`src/rtl/seq_run_detector.sv`:
```
// Detects runs of RUN_LEN consecutive bits matching a run-time polarity on serial input x.
// Optional longest-run tracking (max_run / max_clr) is enabled by defining SEQ_RUN_MAXLEN_EN.
module seq_run_detector #(
  parameter int RUN_LEN = 3,
  parameter int CNT_W   = 8
) (
  input  logic             clk,
  input  logic             reset,
  input  logic             en,
  input  logic             x,
  input  logic             pol,
`ifdef SEQ_RUN_MAXLEN_EN
  input  logic             max_clr,
  output logic [CNT_W-1:0] max_run,
`endif
  output logic             y,
  output logic             det_pulse,
  output logic [CNT_W-1:0] run_len,
  output logic [CNT_W-1:0] hit_cnt,
  output logic [1:0]       state_o
);

  typedef enum logic [1:0] {
    IDLE   = 2'b00,
    RUN    = 2'b01,
    HIT    = 2'b10,
    UNUSED = 2'b11
  } state_t;

  localparam logic [CNT_W-1:0] THRESH = CNT_W'(RUN_LEN - 1);
  localparam logic [CNT_W-1:0] MAXV   = '1;

  state_t           state;
  state_t           state_next;
  logic [CNT_W-1:0] run_len_next;
  logic             hit;
  logic             m;

  assign m = en & (x == pol);

  always_ff @(posedge clk) begin
    if (reset) begin
      state <= IDLE;
    end else begin
      state <= state_next;
    end
  end

  // run_len_next is also consumed by the longest-run tracker.
  always_comb begin
    state_next   = state;
    run_len_next = run_len;
    hit          = 1'b0;
    if (state == UNUSED) begin
      state_next   = IDLE;
      run_len_next = '0;
    end else if (en) begin
      case (state)
        IDLE: begin
          if (m) begin
            state_next   = RUN;
            run_len_next = CNT_W'(1);
          end else begin
            run_len_next = '0;
          end
        end
        RUN: begin
          if (m) begin
            run_len_next = run_len + 1'b1;
            if (run_len == THRESH) begin
              state_next = HIT;
              hit        = 1'b1;
            end
          end else begin
            state_next   = IDLE;
            run_len_next = '0;
          end
        end
        HIT: begin
          if (m) begin
            if (run_len != MAXV) run_len_next = run_len + 1'b1;
          end else begin
            state_next   = IDLE;
            run_len_next = '0;
          end
        end
        default: begin
          state_next   = IDLE;
          run_len_next = '0;
        end
      endcase
    end
  end

  always_comb begin
    y       = ~reset & m & (run_len >= THRESH);
    state_o = state;
  end

  always_ff @(posedge clk) begin
    if (reset) begin
      run_len   <= '0;
      hit_cnt   <= '0;
      det_pulse <= 1'b0;
    end else begin
      run_len   <= run_len_next;
      det_pulse <= hit;
      if (hit && (hit_cnt != MAXV)) hit_cnt <= hit_cnt + 1'b1;
    end
  end

`ifdef SEQ_RUN_MAXLEN_EN
  always_ff @(posedge clk) begin
    if (reset) begin
      max_run <= '0;
    end else if (max_clr) begin
      max_run <= '0;
    end else if (run_len_next > max_run) begin
      max_run <= run_len_next;
    end
  end
`endif

endmodule

```
`config.mk`:
```
export PLATFORM = ihp-sg13g2
export DESIGN_NAME = seq_run_detector
export DESIGN_NICKNAME = d
export VERILOG_FILES = /design/src/rtl/seq_run_detector.sv
export SDC_FILE = /design/constraint.sdc
export NUM_CORES = 1
export LEC_CHECK = 0
export ABC_AREA = 1
export BUFFER_PORTS_ARGS = -buffer_cell sg13g2_buf_2
export CAP_MARGIN = 40
export CELL_PAD_IN_SITES_DETAIL_PLACEMENT = 0
export CELL_PAD_IN_SITES_GLOBAL_PLACEMENT = 1
export CORE_AREA = 18 18 86 89
export CTS_CLUSTER_SIZE = 5
export DETAILED_ROUTE_END_ITERATION = 10
export DIE_AREA = 0 0 104 107
export GPL_TIMING_DRIVEN = 0
export PLACE_DENSITY_LB_ADDON = 0.1
export SKIP_LAST_GASP = 1
export SLEW_MARGIN = 20
export SYNTH_ARGS = -nofsm -noshare
export SYNTH_HDL_FRONTEND = slang
export SYNTH_SLANG_ARGS = --single-unit
```
`constraint.sdc`:
```
create_clock -name clk -period 2.09 [get_ports clk]
set_input_delay 0.1045 -clock clk [delete_from_list [all_inputs] [get_ports clk]]
set_output_delay 0.1045 -clock clk [all_outputs]
set_load 0.02 [all_outputs]
```
======== Yosys cells after proc, flatten, opt, wreduce, memory -nomap -nowiden ========
Cells that the tools add are included.
word-level totals
  flip-flop bits (word level) ............. 19
  latch bits .............................. 0
  memory bits (writable) .................. 0
  bits in read-only memories .............. 0
  output and inout bits ................... 20
  logic and storage cells ................. 42
  memories kept ........................... 0
cells by class
  add/sub/neg operators ................... 2
  multiply operators ...................... 0
  div/mod/pow operators ................... 0
  $lt $le $gt $ge ......................... 1
  eq/ne operators ......................... 11
  shifts and indexed selects .............. 0
  mux-type cells .......................... 15
  bitwise operators ....................... 4
  reduce and logical (&&, ||, !) cells .... 5
operator list
  kind                   number
  $mux W8                3
  $pmux W8 S3            1
  $add A8 B1 Y8 const B  2
  $ne A8 B8 Y1 const B   2
  $eq A8 B2 Y1 const B   1
  $ge A8 B2 Y1 const B   1
  $mux W2                4
  $mux W1                6
  $ne A3 B3 Y1 const B   2
  $pmux W2 S3            1
  $eq A2 B2 Y1 const B   2
  $ne A2 B2 Y1 const B   2
  $reduce_and A4 Y1      1
  $and A1 B1 Y1          3
  $eq A2 B1 Y1 const B   1
  $logic_not A2 Y1       1
  $reduce_and A2 Y1      1
  $reduce_or A2 Y1       1
  $eq A1 B1 Y1           1
  $logic_and A1 B1 Y1    1
  $not A1 Y1             1

======== Logic depth before layout (Yosys ltp) ========
Gate-level depths: netlist of the first run.
  word-level depth ........................ 7
  depth in mapped cells ................... 9

======== Worst setup path after synthesis of the first run ========
OpenSTA, ideal clock, no wires.
  path type ............................... flip-flop to flip-flop
  start point ............................. reg run_len[6]
  end point ............................... reg hit_cnt[0]
  arrival time ............................ 0.984 ns
  setup slack ............................. 0.985 ns
  stages on the path, launching flop included .. 9
  cell sequence ........................... dfrbpq_1 nor2_2 nand2_1 nor2_1 nand3_1 nor2_2 nand2_2 xor2_1 nor2_1
on the way
  longest elaborated chain between the ends .. 7
ends and longest elaborated chain
  what                    RTL line  source
  from (decl)             18        output logic [CNT_W-1:0] run_len,
  from (signal assigned)  106       run_len <= run_len_next;
  $eq A8 B2 Y1            70        if (run_len == THRESH) begin
  $mux W1                 70
  $mux W1                 68        if (m) begin
  $mux W1                 58        case (state)
  $mux W1                 57        end else if (en) begin
  $mux W1                 54        if (state == UNUSED) begin
  $logic_and A1 B1 Y1     108       if (hit && (hit_cnt != MAXV)) hit_cnt <= hit_cnt + 1'b1;
  to (signal assigned)    108
  to (decl)               19        output logic [CNT_W-1:0] hit_cnt,
Every way passes these cells.
A chain may end at the register's enable or synchronous reset.

======== Worst setup path in the final report of the first run ========
Same ends and word-level chain as after synthesis.

==> results of run 1 <==
layer usage:
metal	vias up	GRT usage	part of all wire
Metal1	551	-	-
Metal4	0	0	0.0058
Metal5	-	0	0
Metal2	420	0.1368	0.60
Metal3	7	0.06767	0.39
layout make-up:
type / instances / area share
multi-input cells: 102 / 0.3925
inverters: 17 / 0.04040
clock inverters: 1 / 0.002287
repair buffers: 25 / 0.09375
tie cells: 19 / 0.05793
plain buffers: 1 / 0.003049
flip-flops and latches: 19 / 0.3910
clock buffers: 5 / 0.01905
registers in the layout, indices dropped and copies added, names as in the netlist:
signal     flops
hit_cnt        8
run_len        8
state_o        2
det_pulse      1
stage by stage:
| stage | hold WS, ns | cells | area [um^2] | setup WS [ns] |
|---|---|---|---|---|
| detailed placement | 0.2590 | 183 | 2330 | 0.8014 |
| floorplan | 0.2543 | 158 | 2107 | 0.9846 |
| global placement | 0.3040 | 181 | 2315 | 0.8114 |
| global route | 0.04701 | 189 | 2380 | 0.6474 |
| finish | 0.05400 | 189 | 2380 | 0.8002 |
| CTS | 0.04490 | 189 | 2380 | 0.7783 |
power by group through the flow:
stage          Combinational (mW)  Clock (mW)  Sequential (mW)
2_1_floorplan              0.0213           0            0.506
3_3_place_gp               0.0347           0            0.504
3_5_place_dp               0.0356           0            0.504
4_1_cts                    0.0358       0.138            0.495
5_1_grt                    0.0410       0.153            0.494
6_report                   0.0359       0.129            0.495
Yosys cell counts:
master	number
xnor2_1	6
nand4_1	2
o21ai_1	4
nor3_1	6
inv_2	2
nand2b_1	1
nand2_2	3
a21oi_1	17
nand2_1	25
buf_1	1
xor2_1	3
and2_1	1
tiehi	1
nor2_1	8
nor2_2	3
dfrbpq_1	19
nor2b_1	3
nand2b_2	1
nand3_1	19
inv_1	15
cells by family (layout without fill, tap and decap cells):
group                     count (synthesis)  count (layout)  share of synthesized area
AOI/OAI and AO/OA                        21              21                    0.09642
xor gates and xnor gates                  9               9                    0.06612
buffers and inverters                    18              49                    0.05234
DFF                                      19              19                     0.4711
other                                     1              19                   0.003673
and+or+nand+nor                          72              72                     0.3104
how the worst max path moves through the flow:
stage / from / end / slack (ns)
floorplan: run_len[6] / hit_cnt[0] / 0.98
CTS: run_len[6] / hit_cnt[0] / 0.78
detailed placement: run_len[6] / hit_cnt[0] / 0.80
global route: run_len[5] / hit_cnt[4] / 0.65
finish: run_len[6] / hit_cnt[0] / 0.80
global placement: run_len[6] / hit_cnt[0] / 0.81
==> summary.md, run 1 <==
| Metric | Value |
|---|---|
| RSZ-0062 raised after global routing | `false` |
| Via-to-Cell Ratio | `5.175` |
| Vias in the first global route | `963` |
| Die area | `11130 um^2` |
| Vias | `978` |
| IO buf count | `23` |
| First-pass GRT wire length | `5688 um` |
| Metal4 routed WL | `21 um` |
| Layout area overhead | `20.48%` |
| Cells after synthesis | `140` |
| Worst Hold Launch | `reset` |
| Max incr delay on CP | `0.25 ns` |
| Hold Vio Cnt, Final | `0` |
| Post-CTS resize count | `0` |
| Final core occ | `0.5169` |
| Yosys cell types | `20` |
| Min-delay worst type | `primary input to register` |
| Peak supply drop | `0.001734 V` |
| Hold Path Cell Cnt | `2` |
| Detailed Routing Iterations Pass 1 | `4` |
| Status | `completed` |
| Antenna viol nets, final | `0` |
| Worst r2r src | `run_len[6]` |
| Initial DRC Count | `62` |
| Seq pwr share | `0.751` |
| I/O pins | `25` |
| Tcrit/Tclk final | `0.6171` |
| Clk buf depth | `2` |
| R2R setup slack | `0.80 ns` |
| WP depth | `8` |
| Max-slew headroom | `0.9105` |
| Cell accounting for the most synthesized area | `dfrbpq_1` |
| Clk root buf | `buf_2` |
| CP Class | `register to register` |
| Pwr Density | `277.3 nW/um^2` |
| Metal2 WL | `2171 um` |
| Post-Syn Area | `1976 um^2` |
| Worst EP arrival | `1.36 ns` |
| Combinational share of power | `0.054` |
| Grt ovf | `0` |
| Most frequent cells in the layout | `28 x buf_2, 25 x nand2_1, 19 x nand3_1, 19 x dfrbpq_1, 19 x tiehi` |
| Max-fanout violation count | `0` |
| Fin crit period | `1.290 ns` |
| Pint | `552.1 uW` |
| TNS Setup | `0 ns` |
| Post-synth top area share | `0.4711` |
| Psw | `107.9 uW` |
| CP Cell Sequence | `nor2_2, nand2_1, nor2_1, nand3_1, nor2_2, nand2_2, xor2_1, nor2_1` |
| Max Cap Viol | `0` |
| Detailed Route WL | `3611 um` |
| Total power | `660.1 uW` |
| DRC violations left | `0` |
| WP buf/inv | `0` |
| Critical path startpoint category | `register` |
| Setup crit end kind | `register` |
| Sequential standard cell area | `930.8 um^2` |
| Commonest non-fill, non-tap cell in the layout | `buf_2` |
| Area contributors post-synth | `dfrbpq_1 47%, nand2_1 9.2%, nand3_1 8.7%` |
| Hold Buf Count CTS | `0` |
| Reg2reg path depth | `8` |
| Fin nets | `195` |
| Post-detail-place hpwl | `2816 um` |
| Metal3 wire len | `1419 um` |
| Initial core utilization | `0.4291` |
| Leak | `144.4 nW` |
| Fillers | `285` |
| Reg-to-Reg End | `hit_cnt[0]` |
| Reg clk slew, reported paths | `0.06 ns` |
| Largest net degree at the start of global routing | `9` |
| Wirelength per Cell | `19.11 um` |
| Std-Cell Rows | `18` |
| Share of cells above drive strength 1 | `0.1958` |
| Fin. max-slew vios | `0` |
| Die width | `104 um` |
| Seq cells post-synth | `19` |
| Mean post-synth cell area | `14.11 um^2` |
| Worst Hold End | `hit_cnt[6]` |
| CTS tree | `done` |
| Fmax | `775.3 MHz` |
| Max H-tree Level | `2` |
| Post-CTS Setup Bufs | `0` |
| CP max FO | `8` |
| Clock power share | `0.195` |
| Multi-input logic area | `934.4 um^2` |
| Skew-Pair Late Insertion Delay | `0.19 ns` |
| CP required | `2.16 ns` |
| # setup viols final | `0` |
| # Taps | `0` |
| Die Height | `107 um` |
| Sequential area share after synthesis | `0.4711` |
| Switching share of power | `0.1634` |
| Diode count | `0` |
| Synthesis Warnings | `1` |
| Clk sinks | `19` |
| Worst Tran Pin Value | `0.2243 ns` |
| Setup Skew | `0.006046 ns` |
| Gp weighted congestion | `0.4544` |
| CP max-delay cell | `dfrbpq_1` |
| Initial antenna violation count | `0` |
| Kind of cell adding the most delay to the critical path | `simple AND/OR/NAND/NOR gates` |
| Cts bufs inserted | `5` |
| Core area | `4605 um^2` |
| Total track usage | `0.04848` |
Note: power is estimated with default switching activity, not from simulation.
==> run 2, diff against run 1 <==
--- a/config.mk
+++ b/config.mk
@@ -5,15 +5,15 @@
 export SDC_FILE = /design/constraint.sdc
 export NUM_CORES = 1
 export LEC_CHECK = 0
-export ABC_AREA = 1
+export ABC_AREA = 0
 export BUFFER_PORTS_ARGS = -buffer_cell sg13g2_buf_2
 export CAP_MARGIN = 40
 export CELL_PAD_IN_SITES_DETAIL_PLACEMENT = 0
 export CELL_PAD_IN_SITES_GLOBAL_PLACEMENT = 1
-export CORE_AREA = 18 18 86 89
+export CORE_AREA = 18 18 99 86
 export CTS_CLUSTER_SIZE = 5
 export DETAILED_ROUTE_END_ITERATION = 10
-export DIE_AREA = 0 0 104 107
+export DIE_AREA = 0 0 117 104
 export GPL_TIMING_DRIVEN = 0
 export PLACE_DENSITY_LB_ADDON = 0.1
 export SKIP_LAST_GASP = 1
==> constraint.sdc (replaced) <==
create_clock -name clk -period 1.25 [get_ports clk]
set_input_delay 0.0625 -clock clk [delete_from_list [all_inputs] [get_ports clk]]
set_output_delay 0.0625 -clock clk [all_outputs]
set_load 0.02 [all_outputs]
==> run 2 against run 1 <==
  * Highest routed layer unchanged
  * Register-to-register slack got worse by 0.72 ns
  * Flip-flop and latch count unchanged
  * Largest cell class unchanged
  * Core utilization increased by 2.8 points
  * Clock power increased by 130%
  * Setup slack got worse by 0.72 ns
  * Cell count increased by 11%
==> summary.md, run 2 <==
| Metric | Value |
|---|---|
| Seq cells post-synth | `19` |
| CTS tree | `done` |
| Clk sinks | `19` |
| Metal2 Use GR | `0.1231` |
| Cells after synthesis | `143` |
| Worst Tran Pin Value | `0.2751 ns` |
| # Taps | `0` |
| Max Cap Viol | `0` |
| Skew-Pair Late Insertion Delay | `0.19 ns` |
| Crit path top cell by count | `buf_8` |
| RSZ-0062 raised after global routing | `true` |
| Clk buf depth | `2` |
| CP max FO | `8` |
| Area contributors post-synth | `dfrbpq_1 42%, o21ai_1 6.2%, nand2_1 4.3%` |
| Die area | `12170 um^2` |
| CP max-delay cell | `dfrbpq_2` |
| Yosys cell types | `31` |
| Diode count | `0` |
| Metal3 wire len | `2129 um` |
| Peak supply drop | `0.004389 V` |
| Reg clk slew, reported paths | `0.04 ns` |
| Tcrit/Tclk final | `0.9386` |
| R2R setup slack | `0.08 ns` |
| Reg-to-Reg End | `hit_cnt[1]` |
| Fmax | `852.3 MHz` |
| Switching share of power | `0.1595` |
| Sequential area share after synthesis | `0.4229` |
| Worst r2r src | `state_o[0]` |
| Share of cells above drive strength 1 | `0.2488` |
| Die Height | `104 um` |
| Fin nets | `215` |
| Max incr delay on CP | `0.20 ns` |
| Status | `completed` |
| Min-delay worst type | `primary input to register` |
| Post-detail-place hpwl | `3313 um` |
| Vias in the first global route | `1159` |
| Hold WS | `0.1289 ns` |
| Largest net degree at the start of global routing | `9` |
| Metal2 WL | `2271 um` |
| Hold Vio Cnt, Final | `0` |
| Psw | `191.7 uW` |
| Detailed Routing Iterations Pass 1 | `4` |
| Std-Cell Rows | `17` |
| Post-synth top area share | `0.4229` |
| GR Util Metal3 | `0.08996` |
| Clk root buf | `buf_4` |
| Via-to-Cell Ratio | `5.684` |
| Setup Skew | `0.006038 ns` |
| Leak | `156.1 nW` |
| Antenna viol nets, final | `0` |
| Setup crit end kind | `register` |
| Max-fanout violation count | `0` |
| CP required | `1.33 ns` |
| Critical path startpoint category | `register` |
| Initial core utilization | `0.4247` |
| Synthesis Warnings | `1` |
| Reg2reg path depth | `8` |
| Max-slew headroom | `0.8903` |
| Initial antenna violation count | `0` |
| Pwr Density | `425.4 nW/um^2` |
| Vias | `1188` |
| End of the critical path | `hit_cnt[1]` |
| Fin crit period | `1.173 ns` |
| Post-synth top cells | `19 x dfrbpq_1, 15 x o21ai_1, 13 x nand2_1` |
| Seq pwr share | `0.690` |
| Commonest non-fill, non-tap cell in the layout | `buf_2` |
| Grt ovf | `0` |
| Total track usage | `0.05219` |
| Clock power share | `0.243` |
| Pint | `1.010 mW` |
| Fin. max-slew vios | `0` |
| Wirelength per Cell | `21.52 um` |
| Worst EP arrival | `1.25 ns` |
| Most frequent cells in the layout | `27 x buf_2, 19 x tiehi, 15 x o21ai_1, 14 x buf_1, 14 x dfrbpq_1` |
| # setup viols final | `0` |
| Combinational share of power | `0.067` |
| Metal4 routed WL | `97 um` |
| Die width | `117 um` |
| CP Launch Point | `state_o[0]` |
| CP Cell Sequence | `buf_8, buf_8, nor2b_2, and3_1, buf_8, buf_8, and4_1, mux2_1` |
| Layout area overhead | `28.36%` |
| Cts bufs inserted | `5` |
| Post-Syn Area | `2201 um^2` |
| Top-count cell post-synth | `dfrbpq_1` |
| CP Class | `register to register` |
| First-pass GRT wire length | `7034 um` |
| DRC violations left | `0` |
| Initial DRC Count | `71` |
| Metal4 GRT Util | `0` |
| TNS Setup | `0 ns` |
| Core area | `5182 um^2` |
| Detailed Route WL | `4497 um` |
| Predominant post-synthesis flop cell | `dfrbpq_1` |
| I/O pins | `25` |
| Cell accounting for the most synthesized area | `dfrbpq_1` |
| Gp weighted congestion | `0.4761` |
| Global route hottest layer | `Metal2` |
| Mean post-synth cell area | `15.39 um^2` |
| Max H-tree Level | `2` |
| IO buf count | `24` |
run 2: changes by cell type in the layout (fill, tap and decap cells not counted), moves of 6 or more:
cell,previous run,this run
nand4_1,2,8
inv_1,16,9
o21ai_1,4,15
nand2_1,25,13
a21oi_1,17,6
nand3_1,19,7
buf_1,3,14
buf_4,0,8
run 2: final cells by class:
| class | count | area [um^2] |
|---|---|---|
| Fill cell | 321 | 2357 |
| Multi-Input combinational cell | 109 | 1141 |
| Sequential cell | 19 | 939.9 |
| Timing Repair Buffer | 42 | 393.7 |
| Tie cell | 19 | 137.9 |
| Buffer | 6 | 90.72 |
| Clock buffer | 5 | 72.58 |
| Inverter | 8 | 43.55 |
| Clock inverter | 1 | 5.443 |
run 2: logic make-up (layout without fill, tap and decap cells):
logic type,count (synthesis),count (layout),synth area share
compound gates,32,32,0.1541
xor+xnor,5,5,0.03298
buf+inv,14,62,0.06101
other cells,1,19,0.003298
simple gates,71,71,0.3174
mux,1,1,0.008244
flops,19,19,0.4229
run 2: critical path, delay by kind of cell, from the launching register on:
| family | cells | cell delay [ns] |
|---|---|---|
| and+or+nand+nor | 3 | 0.40 |
| buffers and inverters | 4 | 0.29 |
| DFF | 1 | 0.20 |
| muxes | 1 | 0.17 |
run 2: how the worst min path moves through the flow:
stage                   start          to  slack (ns)  cells after the start
global placement    det_pulse   det_pulse        0.31                      1
floorplan               reset  state_o[0]        0.17                      2
CTS                     reset  state_o[0]        0.12                      3
detailed placement  det_pulse   det_pulse        0.30                      1
finish                  reset  state_o[0]        0.13                      3
global route            reset  state_o[0]        0.13                      3
run 2: metal layers:
metal	part of all wire	up-vias
Metal1	-	641
Metal2	0.51	530
Metal3	0.47	17
Metal4	0.022	0
Metal5	0	-
run 2: metrics by stage:
step	utilization	setup WS [ns]	total power, mW	std cells	cell area, um^2
4_1_cts	0.5224	-0.01484	1.204	198	2707
2_1_floorplan	-	0.1223	0.8826	161	2332
3_3_place_gp	0.4919	0.09792	0.9028	185	2549
6_report	0.5452	0.07673	1.202	209	2825
5_1_grt	0.5452	-0.01922	1.247	209	2825
3_5_place_dp	0.5018	-0.2271	0.9070	192	2600
run 2: repair_timing:
action | CTS | global route
hold buffers | 0 | 0
setup buffers | 0 | 11
resized for setup | 11 | 9
endpoints found under the setup margin | 12 | 14
pin swaps | 3 | 4
cloned | 0 | 0
run 2: power groups by stage:
| stage | clock, mW | combinational, mW | sequential [mW] |
|---|---|---|---|
| after detailed placement | 0 | 0.0692 | 0.838 |
| after global routing | 0.330 | 0.0889 | 0.828 |
| after global placement | 0 | 0.0631 | 0.840 |
| after CTS | 0.303 | 0.0726 | 0.828 |
| final | 0.293 | 0.0804 | 0.829 |
| after floorplan | 0 | 0.0411 | 0.841 |
==> run 3, diff against run 2 <==
--- a/config.mk
+++ b/config.mk
@@ -10,10 +10,10 @@
 export CAP_MARGIN = 40
 export CELL_PAD_IN_SITES_DETAIL_PLACEMENT = 0
 export CELL_PAD_IN_SITES_GLOBAL_PLACEMENT = 1
-export CORE_AREA = 18 18 99 86
+export CORE_AREA = 18 18 98 101
 export CTS_CLUSTER_SIZE = 5
 export DETAILED_ROUTE_END_ITERATION = 10
-export DIE_AREA = 0 0 117 104
+export DIE_AREA = 0 0 116 119
 export GPL_TIMING_DRIVEN = 0
 export PLACE_DENSITY_LB_ADDON = 0.1
 export SKIP_LAST_GASP = 1
==> run 3 against run 2 <==
  * Routed wire length is 0.16% higher
  * Core utilization down 10 points
  * Via count fell by 2.7%
  * Global-route usage decreased by 0.47 points
  * Critical path depth stayed put
  * Clock skew hardly changed
  * Critical endpoint unchanged
  * Highest routed layer unchanged
==> summary.md, run 3 (same netlist as run 2, synthesis figures left out) <==
| Metric | Value |
|---|---|
| Reg clk slew, reported paths | `0.04 ns` |
| Max-fanout violation count | `0` |
| Detailed Route WL | `4504 um` |
| Fin nets | `211` |
| Status | `completed` |
| Sequential standard cell area | `939.9 um^2` |
| Gp weighted congestion | `0.4883` |
| Multi-input logic area | `1141 um^2` |
| # Taps | `0` |
| Tcrit/Tclk final | `0.9437` |
| Core area | `6325 um^2` |
| Wirelength per Cell | `21.97 um` |
| CTS tree | `done` |
| Commonest non-fill, non-tap cell in the layout | `buf_2` |
| Largest net degree at the start of global routing | `9` |
| Layout area overhead | `27.04%` |
| Pre-CTS setup slack | `-0.2443 ns` |
| Antenna viol nets, final | `0` |
| Std-Cell Rows | `21` |
| Pwr Density | `430.5 nW/um^2` |
| RSZ-0062 raised after global routing | `true` |
| Most frequent cells in the layout | `27 x buf_2, 19 x tiehi, 15 x o21ai_1, 14 x dfrbpq_1, 13 x nand2_1` |
| Placed cell count | `192` |
| Initial antenna violation count | `0` |
| Grt ovf | `0` |
| Post-detail-place hpwl | `3397 um` |
| Setup ws final | `0.07039 ns` |
| Post-Layout Cell Count | `205` |
| # setup viols final | `0` |
| Die width | `116 um` |
| Metal2 WL | `2579 um` |
| Share of cells above drive strength 1 | `0.2537` |
| Hold WS | `0.1139 ns` |
| Die area | `13800 um^2` |
| Cts bufs inserted | `5` |
| IO buf count | `24` |
| Total track usage | `0.04753` |
| First-pass GRT wire length | `7329 um` |
| Max-slew headroom | `0.8936` |
| Setup Skew | `0.005613 ns` |
| Leak | `228.9 nW` |
| I/O pins | `25` |
| Metal3 wire len | `1870 um` |
| Max H-tree Level | `2` |
| Detailed Routing Iterations Pass 1 | `4` |
| CP Class | `register to register` |
| Clk sinks | `19` |
| Via-to-Cell Ratio | `5.639` |
| Diode count | `0` |
| Clk root buf | `buf_4` |
| Initial DRC Count | `35` |
| Max Cap Viol | `0` |
| Vias | `1156` |
| Metal4 routed WL | `53 um` |
| Initial core utilization | `0.3480` |
| CP required | `1.33 ns` |
| Worst Tran Pin Value | `0.2667 ns` |
| CP max FO | `8` |
| Fillers | `414` |
| Setup crit end kind | `register` |
| Die Height | `119 um` |
| Skew-Pair Late Insertion Delay | `0.19 ns` |
| DRC violations left | `0` |
| Fmax | `847.7 MHz` |
| Critical path startpoint category | `register` |
| Min-delay worst type | `primary input to register` |
| Clk buf depth | `2` |
| Fin crit period | `1.180 ns` |
| Hold Vio Cnt, Final | `0` |
| Worst EP arrival | `1.25 ns` |
| Peak supply drop | `0.003435 V` |
| Fin. max-slew vios | `0` |
| Vias in the first global route | `1231` |
-- run 3: path summary, 6_finish.rpt --
| path | slack (ns) | to | startpoint | cells past startpoint |
|---|---|---|---|---|
| setup / recovery | 0.07 | hit_cnt[1] | state_o[0] | 8 |
| hold / removal | 0.11 | state_o[0] | reset | 3 |
| setup reg to reg | 0.07 | hit_cnt[1] | state_o[0] | 8 |
| hold reg to reg | 0.31 | run_len[0] | run_len[0] | 2 |
-- run 3: what timing repair did --
item                       in CTS  in global routing
resized for setup              12                  8
hold buffers                    0                  0
setup buffers                   1                  6
pin swaps                       3                  3
setup endpoints to repair      15                 12
-- run 3: metrics by stage --
step / TNS, ns / instance area (um^2) / utilization / total power, mW
after detailed placement: -1.604 / 2600 / 0.4111 / 0.9077
after CTS: -0.02706 / 2716 / 0.4294 / 1.216
after global routing: -0.009383 / 2796 / 0.4421 / 1.245
after floorplan: 0 / 2332 / - / 0.8826
after global placement: 0 / 2549 / 0.4030 / 0.9038
final: 0 / 2796 / 0.4421 / 1.204
-- run 3: worst max-delay path, cell delays in order, from the launching register on --
cell	delay (ns)
dfrbpq_2	0.20
buf_8	0.07
buf_8	0.07
nor2b_2	0.10
and3_1	0.14
buf_8	0.09
buf_8	0.07
and4_1	0.15
mux2_1	0.16
-- run 3: report_power, final --
part / switching [mW] / internal (mW)
Sequential: 0.00182 / 0.827
Combinational: 0.0464 / 0.0325
Clock: 0.146 / 0.150
-- run 3: cell type report --
type / instances / share of cell area
clock inverters: 1 / 0.001947
flip-flops and latches: 19 / 0.3361
multi-input cells: 109 / 0.4082
clock buffers: 5 / 0.02596
repair buffers: 38 / 0.1304
inverters: 8 / 0.01557
tie cells: 19 / 0.04932
plain buffers: 6 / 0.03245
-- run 3: layer usage --
| layer | track usage | share of wire |
|---|---|---|
| Metal2 | 0.1286 | 0.57 |
| Metal5 | 0 | 0 |
| Metal4 | 0 | 0.012 |
| Metal3 | 0.07014 | 0.42 |
